==> config.mk <==
export PLATFORM = asap7
export DESIGN_NAME = mips_fetch_unit
export DESIGN_NICKNAME = d
export VERILOG_FILES = /design/src/rtl/mips_fetch_pkg.sv /design/src/rtl/mips_fetch_fifo.sv /design/src/rtl/mips_fetch_unit.sv
export SDC_FILE = /design/constraint.sdc
export NUM_CORES = 1
export LEC_CHECK = 0
export ABC_AREA = 1
export BUFFER_PORTS_ARGS = -buffer_cell BUFx3_ASAP7_75t_R
export CELL_PAD_IN_SITES_DETAIL_PLACEMENT = 2
export CELL_PAD_IN_SITES_GLOBAL_PLACEMENT = 2
export CORE_ASPECT_RATIO = 0.6
export CORE_UTILIZATION = 35
export CORNER = TC
export CTS_CLUSTER_DIAMETER = 30
export DETAILED_ROUTE_END_ITERATION = 10
export PLACE_DENSITY = 0.82
export SLEW_MARGIN = 20
export SYNTH_ARGS = -nofsm -noshare
export SYNTH_HDL_FRONTEND = slang
export SYNTH_SLANG_ARGS = --single-unit
==> constraint.sdc <==
# times in ps, capacitances in fF
create_clock -name clock -period 260 [get_ports clock]
set_input_delay 26 -clock clock [delete_from_list [all_inputs] [get_ports clock]]
set_output_delay 26 -clock clock [all_outputs]
set_load 10 [all_outputs]
==> src/rtl/mips_fetch_pkg.sv <==
// Shared types and default constants for the MIPS instruction fetch unit.
package mips_fetch_pkg;

    typedef enum logic {
        RUN,
        HALT_MISALIGN
    } fetch_state_t;

    typedef struct packed {
        logic [63:0] pc;
        logic [31:0] inst;
    } fetch_entry_t;

    localparam logic [63:0] DEF_RESET_PC   = 64'h0000_0000_0000_0000;
    localparam logic [63:0] DEF_EXC_VECTOR = 64'h0000_0000_8000_0180;

endpackage

==> src/rtl/mips_fetch_fifo.sv <==
// Small synchronous FIFO of fetch entries with push, pop, flush and occupancy count.
module mips_fetch_fifo
    import mips_fetch_pkg::*;
#(
    parameter int DEPTH = 2,
    localparam int AW = (DEPTH > 1) ? $clog2(DEPTH) : 1,
    localparam int CW = $clog2(DEPTH + 1)
) (
    input  logic          clock,
    input  logic          reset,
    input  logic          push,
    input  logic          pop,
    input  logic          flush,
    input  fetch_entry_t  din,
    output fetch_entry_t  dout,
    output logic [CW-1:0] count
);

    fetch_entry_t  mem [DEPTH];
    logic [AW-1:0] wr_ptr;
    logic [AW-1:0] rd_ptr;
    logic          wr_en;
    logic          rd_en;

    function automatic logic [AW-1:0] bump(input logic [AW-1:0] p);
        return (p == AW'(DEPTH - 1)) ? '0 : p + 1'b1;
    endfunction

    // a push into a full FIFO is only accepted when the head leaves the same cycle
    assign rd_en = pop && (count != '0);
    assign wr_en = push && ((count != CW'(DEPTH)) || rd_en);
    assign dout  = mem[rd_ptr];

    always_ff @(posedge clock) begin
        if (!reset || flush) begin
            wr_ptr <= '0;
            rd_ptr <= '0;
            count  <= '0;
        end else begin
            if (wr_en) wr_ptr <= bump(wr_ptr);
            if (rd_en) rd_ptr <= bump(rd_ptr);
            count <= count + CW'(wr_en) - CW'(rd_en);
        end
    end

    always_ff @(posedge clock) begin
        if (reset && !flush && wr_en) mem[wr_ptr] <= din;
    end

endmodule

==> src/rtl/mips_fetch_unit.sv <==
// Instruction fetch: owns the PC, issues imem requests, queues returned words
// for decode and handles redirects, exceptions and misaligned targets.
module mips_fetch_unit
    import mips_fetch_pkg::*;
#(
    parameter logic [63:0] RESET_PC        = DEF_RESET_PC,
    parameter logic [63:0] EXC_VECTOR      = DEF_EXC_VECTOR,
    parameter int          MAX_OUTSTANDING = 2
) (
    input  logic        clock,
    input  logic        reset,
    output logic        imem_req_valid,
    input  logic        imem_req_ready,
    output logic [63:0] imem_addr,
    input  logic        imem_resp_valid,
    input  logic [31:0] imem_resp_data,
    output logic        inst_valid,
    input  logic        inst_ready,
    output logic [31:0] inst,
    output logic [63:0] inst_pc,
    input  logic        redirect_valid,
    input  logic [63:0] redirect_pc,
    input  logic        except_req,
    output logic        fetch_misaligned
);

    fetch_state_t state, state_nxt;
    logic [63:0]  pc, pc_nxt;
    logic [1:0]   drop_cnt, drop_nxt;
    logic [1:0]   outstanding;
    logic [1:0]   q_count;
    fetch_entry_t shadow_din, shadow_head;
    fetch_entry_t q_din, q_head;
    logic         ctrl;
    logic         req_fire;
    logic         resp_fire;
    logic         resp_drop;
    logic         q_push;
    logic         q_pop;

    assign ctrl = except_req || redirect_valid;

    assign imem_req_valid = reset && (state == RUN) && !ctrl &&
                            (({1'b0, outstanding} + {1'b0, q_count}) < 3'(MAX_OUTSTANDING));
    assign imem_addr      = pc;
    assign req_fire       = imem_req_valid && imem_req_ready;

    // a response with nothing in flight is a protocol error and is ignored
    assign resp_fire = imem_resp_valid && (outstanding != 2'd0);
    assign resp_drop = resp_fire && (drop_cnt != 2'd0);
    assign q_push    = resp_fire && !resp_drop && !ctrl;
    assign q_pop     = inst_valid && inst_ready;

    // PC of every in-flight request, in issue order; its occupancy is the in-flight count
    assign shadow_din = '{pc: pc, inst: 32'd0};

    mips_fetch_fifo #(.DEPTH(2)) u_shadow (
        .clock (clock),
        .reset (reset),
        .push  (req_fire),
        .pop   (resp_fire),
        .flush (1'b0),
        .din   (shadow_din),
        .dout  (shadow_head),
        .count (outstanding)
    );

    always_comb begin
        q_din      = shadow_head;
        q_din.inst = imem_resp_data;
    end

    mips_fetch_fifo #(.DEPTH(2)) u_queue (
        .clock (clock),
        .reset (reset),
        .push  (q_push),
        .pop   (q_pop),
        .flush (ctrl),
        .din   (q_din),
        .dout  (q_head),
        .count (q_count)
    );

    always_comb begin
        state_nxt = state;
        pc_nxt    = pc;
        drop_nxt  = drop_cnt;
        if (resp_drop) drop_nxt = drop_cnt - 2'd1;
        if (req_fire)  pc_nxt   = pc + 64'd4;
        // every response still in flight after a control transfer is stale; the
        // in-flight count already covers drops that were pending before
        if (except_req) begin
            state_nxt = RUN;
            pc_nxt    = EXC_VECTOR;
            drop_nxt  = outstanding - {1'b0, resp_fire};
        end else if (redirect_valid) begin
            state_nxt = (redirect_pc[1:0] != 2'b00) ? HALT_MISALIGN : RUN;
            pc_nxt    = redirect_pc;
            drop_nxt  = outstanding - {1'b0, resp_fire};
        end
    end

    always_ff @(posedge clock) begin
        if (!reset) begin
            state    <= RUN;
            pc       <= RESET_PC;
            drop_cnt <= 2'd0;
        end else begin
            state    <= state_nxt;
            pc       <= pc_nxt;
            drop_cnt <= drop_nxt;
        end
    end

    assign inst_valid       = (q_count != 2'd0);
    assign inst             = inst_valid ? q_head.inst : 32'd0;
    assign inst_pc          = inst_valid ? q_head.pc : 64'd0;
    assign fetch_misaligned = (state == HALT_MISALIGN);

endmodule

**Yosys cells after proc, flatten, opt, wreduce, memory -nomap -nowiden**

Memory sizes are Yosys's and may differ from the RTL's. A register that Yosys moved wholly into a read port is not among the register bits.
Cells that the tools add are included.

- ROM bits: 0
- RAM bits: 320
- Latch bits: 0
- Flip-flop bits (word level): 75
- Memories: 2

- Multiplexer cells: 21
- Divide/modulo/power cells: 0
- Bitwise logic cells: 2
- Equality and inequality tests: 2
- Multiply operators: 0
- Shifts and indexed selects: 0
- Add/subtract/negate cells: 12
- Magnitude comparators: 1
- Reductions and logical operators: 31

Memories:

| memory | words | bits a word | rd ports | clocked after Yosys merged registers in | write ports | line | text |
|---|---|---|---|---|---|---|---|
| u_queue.mem | 2 | 96 | 1 | 1 | 1 | mips_fetch_fifo.sv:19 | `fetch_entry_t mem [DEPTH];` |
| u_shadow.mem | 2 | 64 | 1 | 1 | 1 | mips_fetch_fifo.sv:19 |  |

Operators with widths:

| kind | count |
|---|---|
| 64-bit 2-to-1 mux | 3 |
| 64-bit by 3-bit adder with 64-bit output, second input constant | 1 |
| 32-bit 2-to-1 mux | 2 |
| 1-bit logical AND | 16 |
| 1-bit 2-to-1 mux | 13 |
| 2-bit nonzero test | 5 |
| 2-bit 2-to-1 mux | 3 |
| 3-bit nonzero test | 2 |
| 2-bit by 1-bit subtractor with 2-bit output | 3 |
| 1-bit adder, second input constant | 4 |
| 2-bit by 1-bit adder with 2-bit output | 2 |
| 1-bit logical OR | 4 |
| 2-bit != test, second input constant | 2 |
| 2-bit by 2-bit adder with 3-bit output | 1 |
| 1-bit logical NOT | 3 |
| 3-bit by 2-bit < comparator with 1-bit output, second input constant | 1 |
| 1-bit inverter | 2 |
| 2-bit OR reduction | 1 |
| 2-bit by 1-bit subtractor with 2-bit output, second input constant | 1 |

**Longest topological paths before layout**

Gate-level depths: netlist of run 1.

- Depth in word-level cells: 10
- Depth in mapped cells: 10
- Gate-level depth less buffers: 9

**Cells and area by module**

From an unflattened synthesis of run 1, not the netlist that was laid out.

- Cell total of the unflattened synthesis: 2841
- Area total of the unflattened synthesis: 343.578 um2

By module, submodules not included:

| module | instances | area an instance (um2) | seq. area each (um2) | cells each |
|---|---|---|---|---|
| mips_fetch_fifo | 2 | 124.265 | 57.445 | 975 |
| mips_fetch_unit | 1 | 95.047 | 19.537 | 891 |

**Least setup slack after synthesis of run 1**

Ideal clock, no wire load.

- Path kind: register to register
- Start: register pc[4] (netlist: imem_addr[4])
- End: register pc[48] (netlist: imem_addr[48])
- Arrival: 283.8 ps
- Slack: -45.3 ps
- Cell stages (with the launch flop): 10
- Path buffers: 0
- Data required time: 238.5 ps
- Cell sequence: DFFHQNx1 INVx2 NAND2x1 NOR2x1 NAND2x1 NOR2x1 NAND2x1 AND2x2 NAND2x1 AOI21x1

- Cells in the longest elaborated chain, start to end: 3

Ends and longest elaborated chain:

| element | line | text |
|---|---|---|
| from (decl) | mips_fetch_unit.sv:28 | `logic [63:0] pc, pc_nxt;` |
| from (signal assigned) | mips_fetch_unit.sv:110 | `pc <= pc_nxt;` |
| 64-bit by 3-bit adder with 64-bit output | mips_fetch_unit.sv:89 | `if (req_fire) pc_nxt = pc + 64'd4;` |
| 64-bit 2-to-1 mux | mips_fetch_unit.sv:89 |  |
| 64-bit 2-to-1 mux | mips_fetch_unit.sv:96 | `end else if (redirect_valid) begin` |

Every way passes these cells. The select of a mux whose other input is x is not followed.
A chain may end at the register's enable or synchronous reset.

**Worst setup path in the final report of run 1**

- Start: register u_queue.count[1]
- End: output port inst[30]

- Cells in the longest elaborated chain, start to end: 2

Ends and longest elaborated chain:

| element | line | text |
|---|---|---|
| from (decl) | mips_fetch_fifo.sv:16 | `output logic [CW-1:0] count` |
| from (signal assigned) | mips_fetch_fifo.sv:42 | `count <= count + CW'(wr_en) - CW'(rd_en);` |
| 2-bit nonzero test | mips_fetch_unit.sv:115 | `assign inst_valid = (q_count != 2'd0);` |
| 32-bit 2-to-1 mux | mips_fetch_unit.sv:116 | `assign inst = inst_valid ? q_head.inst : 32'd0;` |
| to (decl) | mips_fetch_unit.sv:19 | `output logic [31:0] inst,` |

Every way passes these cells.

==> run_summary.xml, run 1 <==
<?xml version="1.0" encoding="UTF-8"?>
<metrics>
  <group name="worst_setup_path">
    <metric name="r2r_slack" unit="ps">-79</metric>
    <metric name="worstPathArrival" unit="ps">342</metric>
    <metric name="end_kind" unit="">primary output</metric>
    <metric name="start_kind" unit="">register</metric>
    <metric name="ff2ff_path_depth" unit="">11</metric>
    <metric name="critical_path_peak_fanout" unit="">7</metric>
    <metric name="critPathRequiredTime" unit="ps">234</metric>
    <metric name="timing_worst_setup_path_type" unit="">reg2out</metric>
  </group>
  <group name="die">
    <metric name="floorplan.initialDensity" unit="%">35.4</metric>
    <metric name="die_width" unit="um">41.1</metric>
    <metric name="dieArea" unit="mm2">0.00105</metric>
    <metric name="boundaryPins" unit="">266</metric>
    <metric name="die_height" unit="um">25.5</metric>
    <metric name="placementRows" unit="">86</metric>
    <metric name="floorplan.core_area" unit="um2">908</metric>
  </group>
  <group name="sta">
    <metric name="rsz0062_at_grt" unit="">true</metric>
    <metric name="timing.setup.tns" unit="ps">-30800</metric>
    <metric name="maxSlewViolCount" unit="">0</metric>
    <metric name="period_needed" unit="ps">368</metric>
    <metric name="tightest_slew" unit="ps">185</metric>
    <metric name="maxClockFrequency" unit="MHz">2720</metric>
    <metric name="final_min_period_over_clock_period" unit="%">142</metric>
    <metric name="slew_headroom" unit="%">42.3</metric>
    <metric name="skew" unit="ps">11.9</metric>
    <metric name="finalHoldViolations" unit="">0</metric>
    <metric name="finalSetupViolCount" unit="">547</metric>
    <metric name="post_route_worst_setup_slack" unit="ps">-108</metric>
  </group>
  <group name="cts">
    <metric name="insertion_delay" unit="ps">99</metric>
    <metric name="ctsRootBufferMaster" unit="">BUFx8_ASAP7_75t_R</metric>
    <metric name="cts_htree_levels" unit="">1</metric>
    <metric name="ctsLongestPathBuffers" unit="">3</metric>
    <metric name="cts-buffers-inserted" unit="">22</metric>
    <metric name="worst_setup_hold_path_clk_slew" unit="ps">19</metric>
    <metric name="cts_tree" unit="">done</metric>
    <metric name="cts.sinks" unit="">397</metric>
  </group>
  <group name="layout">
    <metric name="areaGrowthSynthToFinish" unit="%">37.2</metric>
    <metric name="fillerInstances" unit="">5587</metric>
    <metric name="diodes" unit="">0</metric>
    <metric name="finalNetCount" unit="">3566</metric>
    <metric name="post_layout_nonfiller_instances" unit="">3695</metric>
    <metric name="post_route_cells_drive_above_1_share" unit="%">42.3</metric>
  </group>
  <group name="place">
    <metric name="gp_routability_congestion" unit="">0.602</metric>
    <metric name="place.detailed.hpwl" unit="um">7120</metric>
    <metric name="dp_cells" unit="">3216</metric>
    <metric name="placement.io_buffers" unit="">265</metric>
  </group>
  <group name="grt">
    <metric name="first_pass_grt_wire_length" unit="um">16700</metric>
    <metric name="first_global_vias" unit="">26800</metric>
    <metric name="grt_use_total" unit="%">12.9</metric>
    <metric name="globalRouteOverflowTotal" unit="">0</metric>
    <metric name="largest_net_degree_at_the_start_of_global_routing" unit="">68</metric>
  </group>
  <group name="logic_synthesis">
    <metric name="synthesis.area_per_instance" unit="um2">0.123</metric>
    <metric name="post_synth_instance_area" unit="um2">322</metric>
    <metric name="post_synth_inst_count" unit="">2606</metric>
    <metric name="syn-num-nets" unit="">2709</metric>
    <metric name="synth_cell_type_count" unit="">30</metric>
    <metric name="yosys_warnings" unit="">1</metric>
    <metric name="fraction_of_the_yosys_area_taken_by_sequential_cells" unit="%">36.0</metric>
    <metric name="flip_flop_and_latch_count_after_synthesis" unit="">397</metric>
  </group>
  <group name="routing">
    <metric name="drtPass1Iterations" unit="">4</metric>
    <metric name="antenna_violating_nets_post_route" unit="">0</metric>
    <metric name="route.detailed.drc" unit="">0</metric>
    <metric name="post_drt_wl_per_cell" unit="um">3.31</metric>
    <metric name="drt_wl_total" unit="um">12200</metric>
    <metric name="route.vias.total" unit="">27400</metric>
    <metric name="drt_iter0_drc" unit="">382</metric>
    <metric name="post_drt_via_cell_ratio" unit="">7.41</metric>
  </group>
  <group name="pwr">
    <metric name="ir_drop" unit="V">0.00506</metric>
    <metric name="leakage" unit="nW">499</metric>
    <metric name="power_density" unit="mW/mm2">9980</metric>
    <metric name="report.power.total" unit="mW">4.41</metric>
  </group>
  <group name="status">
    <metric name="violated_checks" unit="">negative setup slack</metric>
    <metric name="run_status" unit="">finished, violations left</metric>
  </group>
  <group name="min_path">
    <metric name="worstHoldPathCells" unit="">6</metric>
    <metric name="min_path_type" unit="">in2reg</metric>
  </group>
  <group name="run">
    <metric name="drv.max_cap_violation_count" unit="">0</metric>
  </group>
</metrics>
==> where the power goes <==
part | leakage (nW) | internal, mW | switching [mW]
logic | 397 | 0.412 | 0.401
registers | 87.4 | 2.00 | 0.142
clock network | 14.7 | 0.734 | 0.712
total | 499 | 3.15 | 1.26
==> sequential cells by signal, summed over array words and instances (netlist names), named ones only <==
register          count
u_queue.count         2
drop_cnt              2
u_shadow.wr_ptr       1
u_queue.wr_ptr        1
u_shadow.rd_ptr       1
fetch_misaligned      1
u_shadow.count        2
u_queue.mem         192
u_shadow.mem        128
u_queue.rd_ptr        1
imem_addr            64
==> per-stage QoR <==
step / util [%] / worst slack (ps) / hold slack [ps] / instance area [um2]
2_1_floorplan: - / -27.3 / 30.4 / 335
3_3_place_gp: 41.6 / -31.2 / 50.9 / 377
3_5_place_dp: 41.6 / -33.9 / 51.8 / 377
4_1_cts: 47.6 / -107 / 0.142 / 433
5_1_grt: 48.6 / -121 / 1.41 / 441
6_report: 48.6 / -108 / 5.74 / 441
==> critical path: stages (launching register included) <==
cell	delay, ps
DFFHQNx1_ASAP7_75t_R	68
BUFx3_ASAP7_75t_R	31
AND2x4_ASAP7_75t_R	27
INVx8_ASAP7_75t_R	13
BUFx12f_ASAP7_75t_R	28
OA211x2_ASAP7_75t_R	41
BUFx6f_ASAP7_75t_R	25
==> synthesized netlist by cell type <==
cell type,n,share of area [%]
OA21x2_ASAP7_75t_R,21,0.67
DFFHQNx1_ASAP7_75t_R,397,36
BUFx3_ASAP7_75t_R,28,0.76
NOR2x1_ASAP7_75t_R,343,9.3
BUFx2_ASAP7_75t_R,92,2.1
NOR2x2_ASAP7_75t_R,4,0.18
BUFx4f_ASAP7_75t_R,23,0.83
AO21x2_ASAP7_75t_R,66,2.1
NAND3x1_ASAP7_75t_R,141,7.0
AND2x4_ASAP7_75t_R,2,0.091
AOI22x1_ASAP7_75t_R,49,2.2
AND2x2_ASAP7_75t_R,25,0.68
NAND2x1_ASAP7_75t_R,514,14
AOI211x1_ASAP7_75t_R,1,0.054
NAND2x2_ASAP7_75t_R,4,0.18
INVx2_ASAP7_75t_R,3,0.054
AND3x1_ASAP7_75t_R,16,0.44
OAI21x1_ASAP7_75t_R,14,0.51
AOI21x1_ASAP7_75t_R,143,5.2
AO21x1_ASAP7_75t_R,149,4.1
AND5x1_ASAP7_75t_R,1,0.036
OR4x1_ASAP7_75t_R,2,0.063
BUFx6f_ASAP7_75t_R,21,0.95
NOR3x1_ASAP7_75t_R,63,3.1
OA211x2_ASAP7_75t_R,96,3.5
XOR2x2_ASAP7_75t_R,5,0.25
INVx1_ASAP7_75t_R,357,4.9
NAND3x2_ASAP7_75t_R,1,0.091
OR3x1_ASAP7_75t_R,24,0.65
BUFx12f_ASAP7_75t_R,1,0.082
==> worst paths after layout <==
path | start | end
worst min register to register | u_queue.mem[1][54] | u_queue.mem[1][54]
worst min-delay path | imem_resp_data[6] | u_queue.mem[0][6]
worst max-delay path | u_queue.count[1] | inst[30]
worst max register to register | u_queue.count[0] | u_shadow.mem[0][57]
==> per-layer routing <==
layer	share of wire (%)	up-vias	GRT usage, %	routed length, um
M2	36	15700	27.4	4440
M4	6.9	349	2.54	838
M3	53	1418	29.3	6480
M7	0	-	0	0
M5	3.8	2	2.78	459
M1	-	9953	-	-
M6	0	0	0	0
==> cells by family (layout without fill, tap and decap cells) <==
logic type | count (synthesis) | after routing | share of synthesized area, %
xor+xnor | 5 | 5 | 0.249
simple gates | 1140 | 1140 | 35.9
buf+inv | 525 | 1398 | 9.62
compound gates | 539 | 539 | 18.3
flops | 397 | 397 | 36.0
==> cell type report <==
class	count	area (um2)	share of cell area, %
clock buffers	33	8.88	2.01
clock inverters	7	0.948	0.215
inverters	360	16.3	3.69
multi-input cells	1684	187	42.4
flip-flops and latches	397	116	26.2
well taps	216	6.30	1.43
repair buffers	997	106	24.0
repair inverters	1	0.0875	0.0198
==> layout by cell type, fill, tap and decap left out, types with 24 or more instances in the layout <==
cell | synthesis | layout
AO21x1_ASAP7_75t_R | 149 | 149
AO21x2_ASAP7_75t_R | 66 | 66
AOI21x1_ASAP7_75t_R | 143 | 143
AOI22x1_ASAP7_75t_R | 49 | 49
BUFx12f_ASAP7_75t_R | 1 | 67
BUFx2_ASAP7_75t_R | 92 | 362
BUFx3_ASAP7_75t_R | 28 | 350
BUFx6f_ASAP7_75t_R | 21 | 198
DFFHQNx1_ASAP7_75t_R | 397 | 394
INVx1_ASAP7_75t_R | 357 | 347
NAND2x1_ASAP7_75t_R | 514 | 463
NAND2x2_ASAP7_75t_R | 4 | 55
NAND3x1_ASAP7_75t_R | 141 | 139
NOR2x1_ASAP7_75t_R | 343 | 208
NOR2x2_ASAP7_75t_R | 4 | 139
NOR3x1_ASAP7_75t_R | 63 | 60
OA211x2_ASAP7_75t_R | 96 | 96
OR3x1_ASAP7_75t_R | 24 | 24
==> what timing repair did <==
action                                  CTS  global route
gates cloned                             18            13
pin swaps                                41            26
hold buffers                            357             1
endpoints found under the setup margin  544           549
gates resized for setup                 359            89
endpoints found under the hold margin   137             1
setup buffers                            33            20
(Power assumes the default switching activity.)
==> inputs of run 2 (changes only) <==
- CORE_UTILIZATION: 35 -> 40
- CTS_BUF_LIST: not set -> BUFx4_ASAP7_75t_R
- PLACE_DENSITY: 0.82 -> 0.88
- clock period: 260 -> 390 ps (I/O delays scaled with it)
==> run 2 against run 1 <==
  * The run now ends clean
  * Global-route usage down 0.70 points
  * Die area fell by 12%
  * Largest power group unchanged
  * Sequential power is 34% lower
  * Clock power fell by 38%
  * Final cell count fell by 6.7%
  * Largest cell class unchanged
  * Final area is 13% lower
  * Register-to-register slack gained 83 ps
  * Core utilization is 0.57 points lower
  * Routed wire length is 20% lower
  * Critical path depth rose by 1
==> run_summary.xml, run 2 (synthesized netlist as in run 1, its figures left out) <==
<?xml version="1.0" encoding="UTF-8"?>
<metrics>
  <group name="run">
    <metric name="drv.max_cap_violation_count" unit="">0</metric>
  </group>
  <group name="die">
    <metric name="die_height" unit="um">24.0</metric>
    <metric name="die_width" unit="um">38.6</metric>
    <metric name="boundaryPins" unit="">266</metric>
    <metric name="floorplan.initialDensity" unit="%">40.2</metric>
    <metric name="placementRows" unit="">81</metric>
    <metric name="floorplan.core_area" unit="um2">800</metric>
    <metric name="dieArea" unit="um2">925</metric>
  </group>
  <group name="sta">
    <metric name="tightest_slew" unit="ps">210</metric>
    <metric name="final_min_period_over_clock_period" unit="%">98.9</metric>
    <metric name="period_needed" unit="ps">386</metric>
    <metric name="hold-worst-slack" unit="ps">10.8</metric>
    <metric name="maxSlewViolCount" unit="">0</metric>
    <metric name="post_route_worst_setup_slack" unit="ps">4.38</metric>
    <metric name="rsz0062_at_grt" unit="">true</metric>
    <metric name="finalHoldViolations" unit="">0</metric>
    <metric name="timing.setup.tns" unit="ps">0</metric>
    <metric name="maxClockFrequency" unit="MHz">2590</metric>
    <metric name="slew_headroom" unit="%">34.5</metric>
    <metric name="skew" unit="ps">8.74</metric>
    <metric name="finalSetupViolCount" unit="">0</metric>
  </group>
  <group name="cts">
    <metric name="insertion_delay" unit="ps">108</metric>
    <metric name="cts_htree_levels" unit="">3</metric>
    <metric name="worst_setup_hold_path_clk_slew" unit="ps">19</metric>
    <metric name="cts.sinks" unit="">397</metric>
    <metric name="cts_tree" unit="">done</metric>
    <metric name="ctsLongestPathBuffers" unit="">3</metric>
    <metric name="ctsRootBufferMaster" unit="">BUFx4_ASAP7_75t_R</metric>
    <metric name="cts-buffers-inserted" unit="">70</metric>
  </group>
  <group name="place">
    <metric name="place.detailed.hpwl" unit="um">6250</metric>
    <metric name="dpl_worst_slack" unit="ps">50.6</metric>
    <metric name="placement.io_buffers" unit="">265</metric>
    <metric name="dp_cells" unit="">2945</metric>
    <metric name="detailed_place.area" unit="um2">341</metric>
    <metric name="gp_routability_congestion" unit="">0.588</metric>
  </group>
  <group name="routing">
    <metric name="antenna_violating_nets_post_route" unit="">0</metric>
    <metric name="post_drt_via_cell_ratio" unit="">7.18</metric>
    <metric name="route.vias.total" unit="">24800</metric>
    <metric name="drt_wl_total" unit="um">9740</metric>
    <metric name="post_drt_wl_per_cell" unit="um">2.83</metric>
    <metric name="drt_iter0_drc" unit="">397</metric>
    <metric name="route.detailed.drc" unit="">0</metric>
    <metric name="drtPass1Iterations" unit="">6</metric>
  </group>
  <group name="layout">
    <metric name="largest_register_ffs" unit="">192</metric>
    <metric name="diodes" unit="">0</metric>
    <metric name="layout.cells.most_common_list" unit="">NAND2x1_ASAP7_75t_R (501), DFFHQNx1_ASAP7_75t_R (395), BUFx2_ASAP7_75t_R (384)</metric>
    <metric name="multiInputGateArea" unit="um2">176</metric>
    <metric name="areaGrowthSynthToFinish" unit="%">19.4</metric>
    <metric name="fillerInstances" unit="">5291</metric>
    <metric name="layout_commonest_cell" unit="">NAND2x1_ASAP7_75t_R</metric>
    <metric name="post_route_cells_drive_above_1_share" unit="%">32.3</metric>
    <metric name="finalNetCount" unit="">3313</metric>
    <metric name="post_layout_nonfiller_instances" unit="">3449</metric>
    <metric name="post_layout_instance_area" unit="um2">384</metric>
    <metric name="area.sequential" unit="um2">116</metric>
    <metric name="final_core_util" unit="%">48.0</metric>
    <metric name="register_name_with_the_most_flops" unit="">u_queue.mem</metric>
  </group>
  <group name="worst_setup_path">
    <metric name="start_kind" unit="">register</metric>
    <metric name="worstPathArrival" unit="ps">477</metric>
    <metric name="critPathRequiredTime" unit="ps">481</metric>
    <metric name="r2r_slack" unit="ps">4</metric>
    <metric name="timing_worst_setup_path_type" unit="">reg2reg</metric>
    <metric name="end_kind" unit="">register</metric>
    <metric name="critical_path_peak_fanout" unit="">63</metric>
  </group>
  <group name="pwr">
    <metric name="leakage" unit="nW">367</metric>
    <metric name="power_density" unit="mW/mm2">7190</metric>
    <metric name="ir_drop" unit="V">0.00285</metric>
    <metric name="report.power.total" unit="mW">2.76</metric>
  </group>
  <group name="grt">
    <metric name="first_global_vias" unit="">24300</metric>
    <metric name="grt_use_total" unit="%">12.2</metric>
    <metric name="globalRouteOverflowTotal" unit="">0</metric>
    <metric name="first_pass_grt_wire_length" unit="um">14200</metric>
    <metric name="largest_net_degree_at_the_start_of_global_routing" unit="">99</metric>
  </group>
  <group name="min_path">
    <metric name="min_path_type" unit="">in2reg</metric>
  </group>
  <group name="status">
    <metric name="run_status" unit="">complete, no violations</metric>
  </group>
</metrics>
run 2: cell types whose count changed in the layout (fill, tap and decap cells not counted), moves of 22 or more:
cell                 delta
BUFx12f_ASAP7_75t_R    -65
NOR2x2_ASAP7_75t_R    -135
BUFx6f_ASAP7_75t_R    -176
BUFx3_ASAP7_75t_R      -93
NAND2x1_ASAP7_75t_R    +38
NAND2x2_ASAP7_75t_R    -38
NOR2x1_ASAP7_75t_R    +135
BUFx4_ASAP7_75t_R      +89
BUFx2_ASAP7_75t_R      +22
run 2: final cells by class:
class                           instances  area share, %
Multi-Input combinational cell       1684           45.8
Clock inverter                         10          0.156
Clock buffer                           98           2.60
Tap cell                              203           1.54
Timing Repair Buffer                  697           15.7
Sequential cell                       397           30.2
Inverter                              360           4.14
run 2: repair_timing:
item	in CTS	in global routing
hold buffers	380	4
endpoints found under the hold margin	139	4
cloned	0	6
setup buffers	2	4
gates resized for setup	6	64
setup endpoints to repair	97	90
pin swaps	0	5
run 2: final timing paths:
check / depth (start not counted) / startpoint / to
worst max-delay path: 7 / u_shadow.count[1] / u_queue.mem[0][7]
worst min-delay path: 5 / redirect_pc[0] / imem_addr[0]
worst max register to register: 7 / u_shadow.count[1] / u_queue.mem[0][7]
worst min register to register: 1 / u_queue.mem[1][34] / u_queue.mem[1][34]
run 2: per-layer routing:
| metal | routed length, um | vias up | GRT usage [%] |
|---|---|---|---|
| M7 | 0 | - | 0 |
| M6 | 0 | 0 | 0 |
| M5 | 231 | 0 | 1.94 |
| M4 | 811 | 261 | 3.43 |
| M3 | 4710 | 1071 | 24.9 |
| M2 | 3990 | 14000 | 29.1 |
| M1 | - | 9472 | - |
run 2: critical path: stages, from the launching register on:
cell,delay [ps]
DFFHQNx1_ASAP7_75t_R,65
INVx1_ASAP7_75t_R,20
OA21x2_ASAP7_75t_R,29
AND5x1_ASAP7_75t_R,80
BUFx24_ASAP7_75t_R,51
NAND3x1_ASAP7_75t_R,21
BUFx2_ASAP7_75t_R,29
NAND2x1_ASAP7_75t_R,11
run 2: power by group:
part	switching (mW)	total, mW	internal (mW)
Clock	0.450	0.901	0.451
Combinational	0.242	0.455	0.213
Sequential	0.0696	1.41	1.34
Total	0.762	2.76	2.00
==> inputs of run 3 (changes only) <==
- ABC_AREA: 1 -> not set
- CORE_UTILIZATION: 40 -> 39
- CTS_CLUSTER_SIZE: not set -> 24
- PLACE_DENSITY: 0.88 -> 0.87
==> run 3 against run 2 <==
  * Highest routed layer unchanged
  * Via count decreased by 7.7%
  * Maximum frequency decreased by 3.0%
  * Clock skew increased by 2.8 ps
  * Largest power group unchanged
  * The flow now finishes with violations (negative setup slack)
  * Final area decreased by 13%
==> run_summary.xml, run 3 <==
<?xml version="1.0" encoding="UTF-8"?>
<metrics>
  <group name="logic_synthesis">
    <metric name="synthFlopType" unit="">DFFHQNx1_ASAP7_75t_R</metric>
    <metric name="netlist.area_leader.share" unit="%">42.0</metric>
    <metric name="syn-num-nets" unit="">2310</metric>
    <metric name="yosys_warnings" unit="">1</metric>
    <metric name="synth-async-reset-ratio" unit="%">0</metric>
    <metric name="synth_cell_type_count" unit="">32</metric>
    <metric name="commonest_cells_in_the_synthesized_netlist" unit="">DFFHQNx1_ASAP7_75t_R (397), NAND2x1_ASAP7_75t_R (356), OA21x2_ASAP7_75t_R (348)</metric>
    <metric name="fraction_of_the_yosys_area_taken_by_sequential_cells" unit="%">42.0</metric>
    <metric name="library_cell_occupying_the_most_area_in_the_post_synthesis_netlist" unit="">DFFHQNx1_ASAP7_75t_R</metric>
    <metric name="yosys.cell_count.top_type" unit="">DFFHQNx1_ASAP7_75t_R</metric>
    <metric name="synthesis.area_per_instance" unit="um2">0.125</metric>
    <metric name="synth.area.top_cells" unit="">DFFHQNx1_ASAP7_75t_R (42%), OA21x2_ASAP7_75t_R (13%), NAND2x1_ASAP7_75t_R (11%)</metric>
    <metric name="post_synth_inst_count" unit="">2207</metric>
    <metric name="flip_flop_and_latch_count_after_synthesis" unit="">397</metric>
    <metric name="post_synth_instance_area" unit="um2">275</metric>
  </group>
  <group name="run">
    <metric name="drv.max_cap_violation_count" unit="">0</metric>
  </group>
  <group name="layout">
    <metric name="areaGrowthSynthToFinish" unit="%">21.4</metric>
    <metric name="post_layout_instance_area" unit="um2">334</metric>
    <metric name="area.sequential" unit="um2">116</metric>
    <metric name="post_route_cells_drive_above_1_share" unit="%">46.1</metric>
    <metric name="register_name_with_the_most_flops" unit="">u_queue.mem</metric>
    <metric name="largest_register_ffs" unit="">192</metric>
    <metric name="layout_commonest_cell" unit="">DFFHQNx1_ASAP7_75t_R</metric>
    <metric name="multiInputGateArea" unit="um2">137</metric>
    <metric name="final_core_util" unit="%">48.2</metric>
    <metric name="fillerInstances" unit="">4578</metric>
    <metric name="layout.cells.most_common_list" unit="">DFFHQNx1_ASAP7_75t_R (391), BUFx2_ASAP7_75t_R (364), NAND2x1_ASAP7_75t_R (352)</metric>
    <metric name="finalNetCount" unit="">2887</metric>
    <metric name="diodes" unit="">0</metric>
  </group>
  <group name="die">
    <metric name="floorplan.initialDensity" unit="%">39.7</metric>
    <metric name="die_width" unit="um">36.3</metric>
    <metric name="floorplan.core_area" unit="um2">693</metric>
    <metric name="dieArea" unit="um2">820</metric>
    <metric name="placementRows" unit="">75</metric>
    <metric name="die_height" unit="um">22.6</metric>
    <metric name="boundaryPins" unit="">266</metric>
  </group>
  <group name="grt">
    <metric name="globalRouteOverflowTotal" unit="">0</metric>
    <metric name="grt_use_total" unit="%">12.5</metric>
    <metric name="first_global_vias" unit="">22200</metric>
    <metric name="largest_net_degree_at_the_start_of_global_routing" unit="">93</metric>
    <metric name="first_pass_grt_wire_length" unit="um">13100</metric>
  </group>
  <group name="routing">
    <metric name="m3RoutedLength" unit="um">4360</metric>
    <metric name="route.detailed.drc" unit="">0</metric>
    <metric name="wl_m4" unit="um">761</metric>
    <metric name="drtPass1Iterations" unit="">4</metric>
    <metric name="post_drt_wl_per_cell" unit="um">2.95</metric>
    <metric name="drt_iter0_drc" unit="">454</metric>
    <metric name="post_drt_via_cell_ratio" unit="">7.66</metric>
    <metric name="antenna_violating_nets_post_route" unit="">0</metric>
    <metric name="route.vias.total" unit="">22900</metric>
    <metric name="detail_route.wirelength.m2" unit="um">3450</metric>
    <metric name="drt_wl_total" unit="um">8820</metric>
  </group>
  <group name="cts">
    <metric name="worst_setup_hold_path_clk_slew" unit="ps">50</metric>
    <metric name="cts-buffers-inserted" unit="">20</metric>
    <metric name="cts.sinks" unit="">397</metric>
    <metric name="insertion_delay" unit="ps">112</metric>
    <metric name="ctsLongestPathBuffers" unit="">3</metric>
    <metric name="cts_htree_levels" unit="">1</metric>
    <metric name="ctsRootBufferMaster" unit="">BUFx4_ASAP7_75t_R</metric>
    <metric name="cts_tree" unit="">done</metric>
  </group>
  <group name="sta">
    <metric name="finalHoldViolations" unit="">0</metric>
    <metric name="hold-worst-slack" unit="ps">5.62</metric>
    <metric name="skew" unit="ps">11.5</metric>
    <metric name="maxClockFrequency" unit="MHz">2510</metric>
    <metric name="slew_headroom" unit="%">31.3</metric>
    <metric name="period_needed" unit="ps">398</metric>
    <metric name="finalSetupViolCount" unit="">12</metric>
    <metric name="post_route_worst_setup_slack" unit="ps">-7.73</metric>
    <metric name="rsz0062_at_grt" unit="">true</metric>
    <metric name="tightest_slew" unit="ps">220</metric>
    <metric name="maxSlewViolCount" unit="">0</metric>
    <metric name="final_min_period_over_clock_period" unit="%">102</metric>
  </group>
  <group name="worst_setup_path">
    <metric name="worstPathCellList" unit="">NAND2x1 &gt; AND5x1 &gt; OA21x2 &gt; AND3x1 &gt; BUFx24 &gt; AO21x1 &gt; BUFx2</metric>
    <metric name="worstPathArrival" unit="ps">495</metric>
    <metric name="crit_path_max_incr_delay" unit="ps">75</metric>
    <metric name="timing_worst_setup_path_type" unit="">reg2reg</metric>
    <metric name="crit_slowest_cell" unit="">DFFHQNx2_ASAP7_75t_R</metric>
    <metric name="end_kind" unit="">register</metric>
    <metric name="critPathRequiredTime" unit="ps">487</metric>
    <metric name="critical_path_peak_fanout" unit="">92</metric>
    <metric name="start_kind" unit="">register</metric>
  </group>
  <group name="place">
    <metric name="dpl_worst_slack" unit="ps">17.6</metric>
    <metric name="gp_routability_congestion" unit="">0.590</metric>
    <metric name="placement.io_buffers" unit="">265</metric>
    <metric name="detailed_place.area" unit="um2">301</metric>
    <metric name="place.detailed.hpwl" unit="um">5560</metric>
  </group>
  <group name="status">
    <metric name="violated_checks" unit="">negative setup slack</metric>
    <metric name="run_status" unit="">finished, violations left</metric>
  </group>
  <group name="pwr">
    <metric name="leakage" unit="nW">343</metric>
    <metric name="ir_drop" unit="V">0.00265</metric>
    <metric name="power_density" unit="mW/mm2">7640</metric>
  </group>
  <group name="min_path">
    <metric name="min_path_type" unit="">in2reg</metric>
  </group>
</metrics>
## run 3: critical path: cells and delay by family, from the launching register on
| family | cells | cell delay, ps |
|---|---|---|
| DFF | 1 | 75 |
| and+or+nand+nor | 3 | 111 |
| AOI/OAI and AO/OA | 2 | 73 |
| buffers and inverters | 2 | 59 |
## run 3: final cells by class
type / count / area share (%)
Clock buffer: 35 / 1.07
Sequential cell: 397 / 34.7
Clock inverter: 1 / 0.0959
Inverter: 244 / 3.19
Timing Repair Buffer: 723 / 18.5
Multi-Input combinational cell: 1398 / 40.9
Tap cell: 188 / 1.64
## run 3: path summary, 6_finish.rpt
check                           from            endpoint  slack, ps  cells after the start
setup reg to reg   u_shadow.count[1]  u_queue.mem[0][31]         -8                      7
setup / recovery   u_shadow.count[1]  u_queue.mem[0][31]         -8                      7
hold / removal       redirect_pc[21]       imem_addr[21]          6                      6
hold reg to reg   u_queue.mem[1][43]  u_queue.mem[1][43]         64                      2
## run 3: routing by layer
layer	global-route usage (%)	part of all wire [%]	up-vias
M7	0	0	-
M6	0	0	0
M5	2.09	2.8	0
M4	3.08	8.6	245
M3	26.6	49	1234
M2	29.0	39	12900
M1	-	-	8530
## run 3: cell families after synthesis
kind of cell    Yosys count  synth area share [%]
compound gates          680                  25.8
xor+xnor                  7                 0.408
buf+inv                 412                  8.62
flops                   397                  42.0
simple gates            711                  23.2
## run 3: report_power, final
part           switching (mW)  internal, mW  leakage [nW]
combinational           0.268         0.311           251
sequential             0.0768          1.36          87.4
clock                   0.379         0.164          4.39
## run 3: through the flow
| step | power, mW | instances | setup TNS (ps) |
|---|---|---|---|
| 6_report | 2.56 | 2986 | -40.1 |
| 5_1_grt | 2.62 | 2986 | -27.3 |
| 4_1_cts | 2.54 | 2980 | 0 |
| 3_5_place_dp | 1.99 | 2574 | 0 |
| 3_3_place_gp | 1.98 | 2574 | 0 |
| 2_1_floorplan | 1.88 | 2207 | 0 |
## run 3: timing repair
action | 4_1_cts | 5_1_grt
endpoints found under the hold margin | 141 | 2
hold buffers | 362 | 2
setup buffers | 8 | 3
resized for setup | 2 | 51
pin swaps | 1 | 2
cloned | 0 | 1
endpoints found under the setup margin | 97 | 112
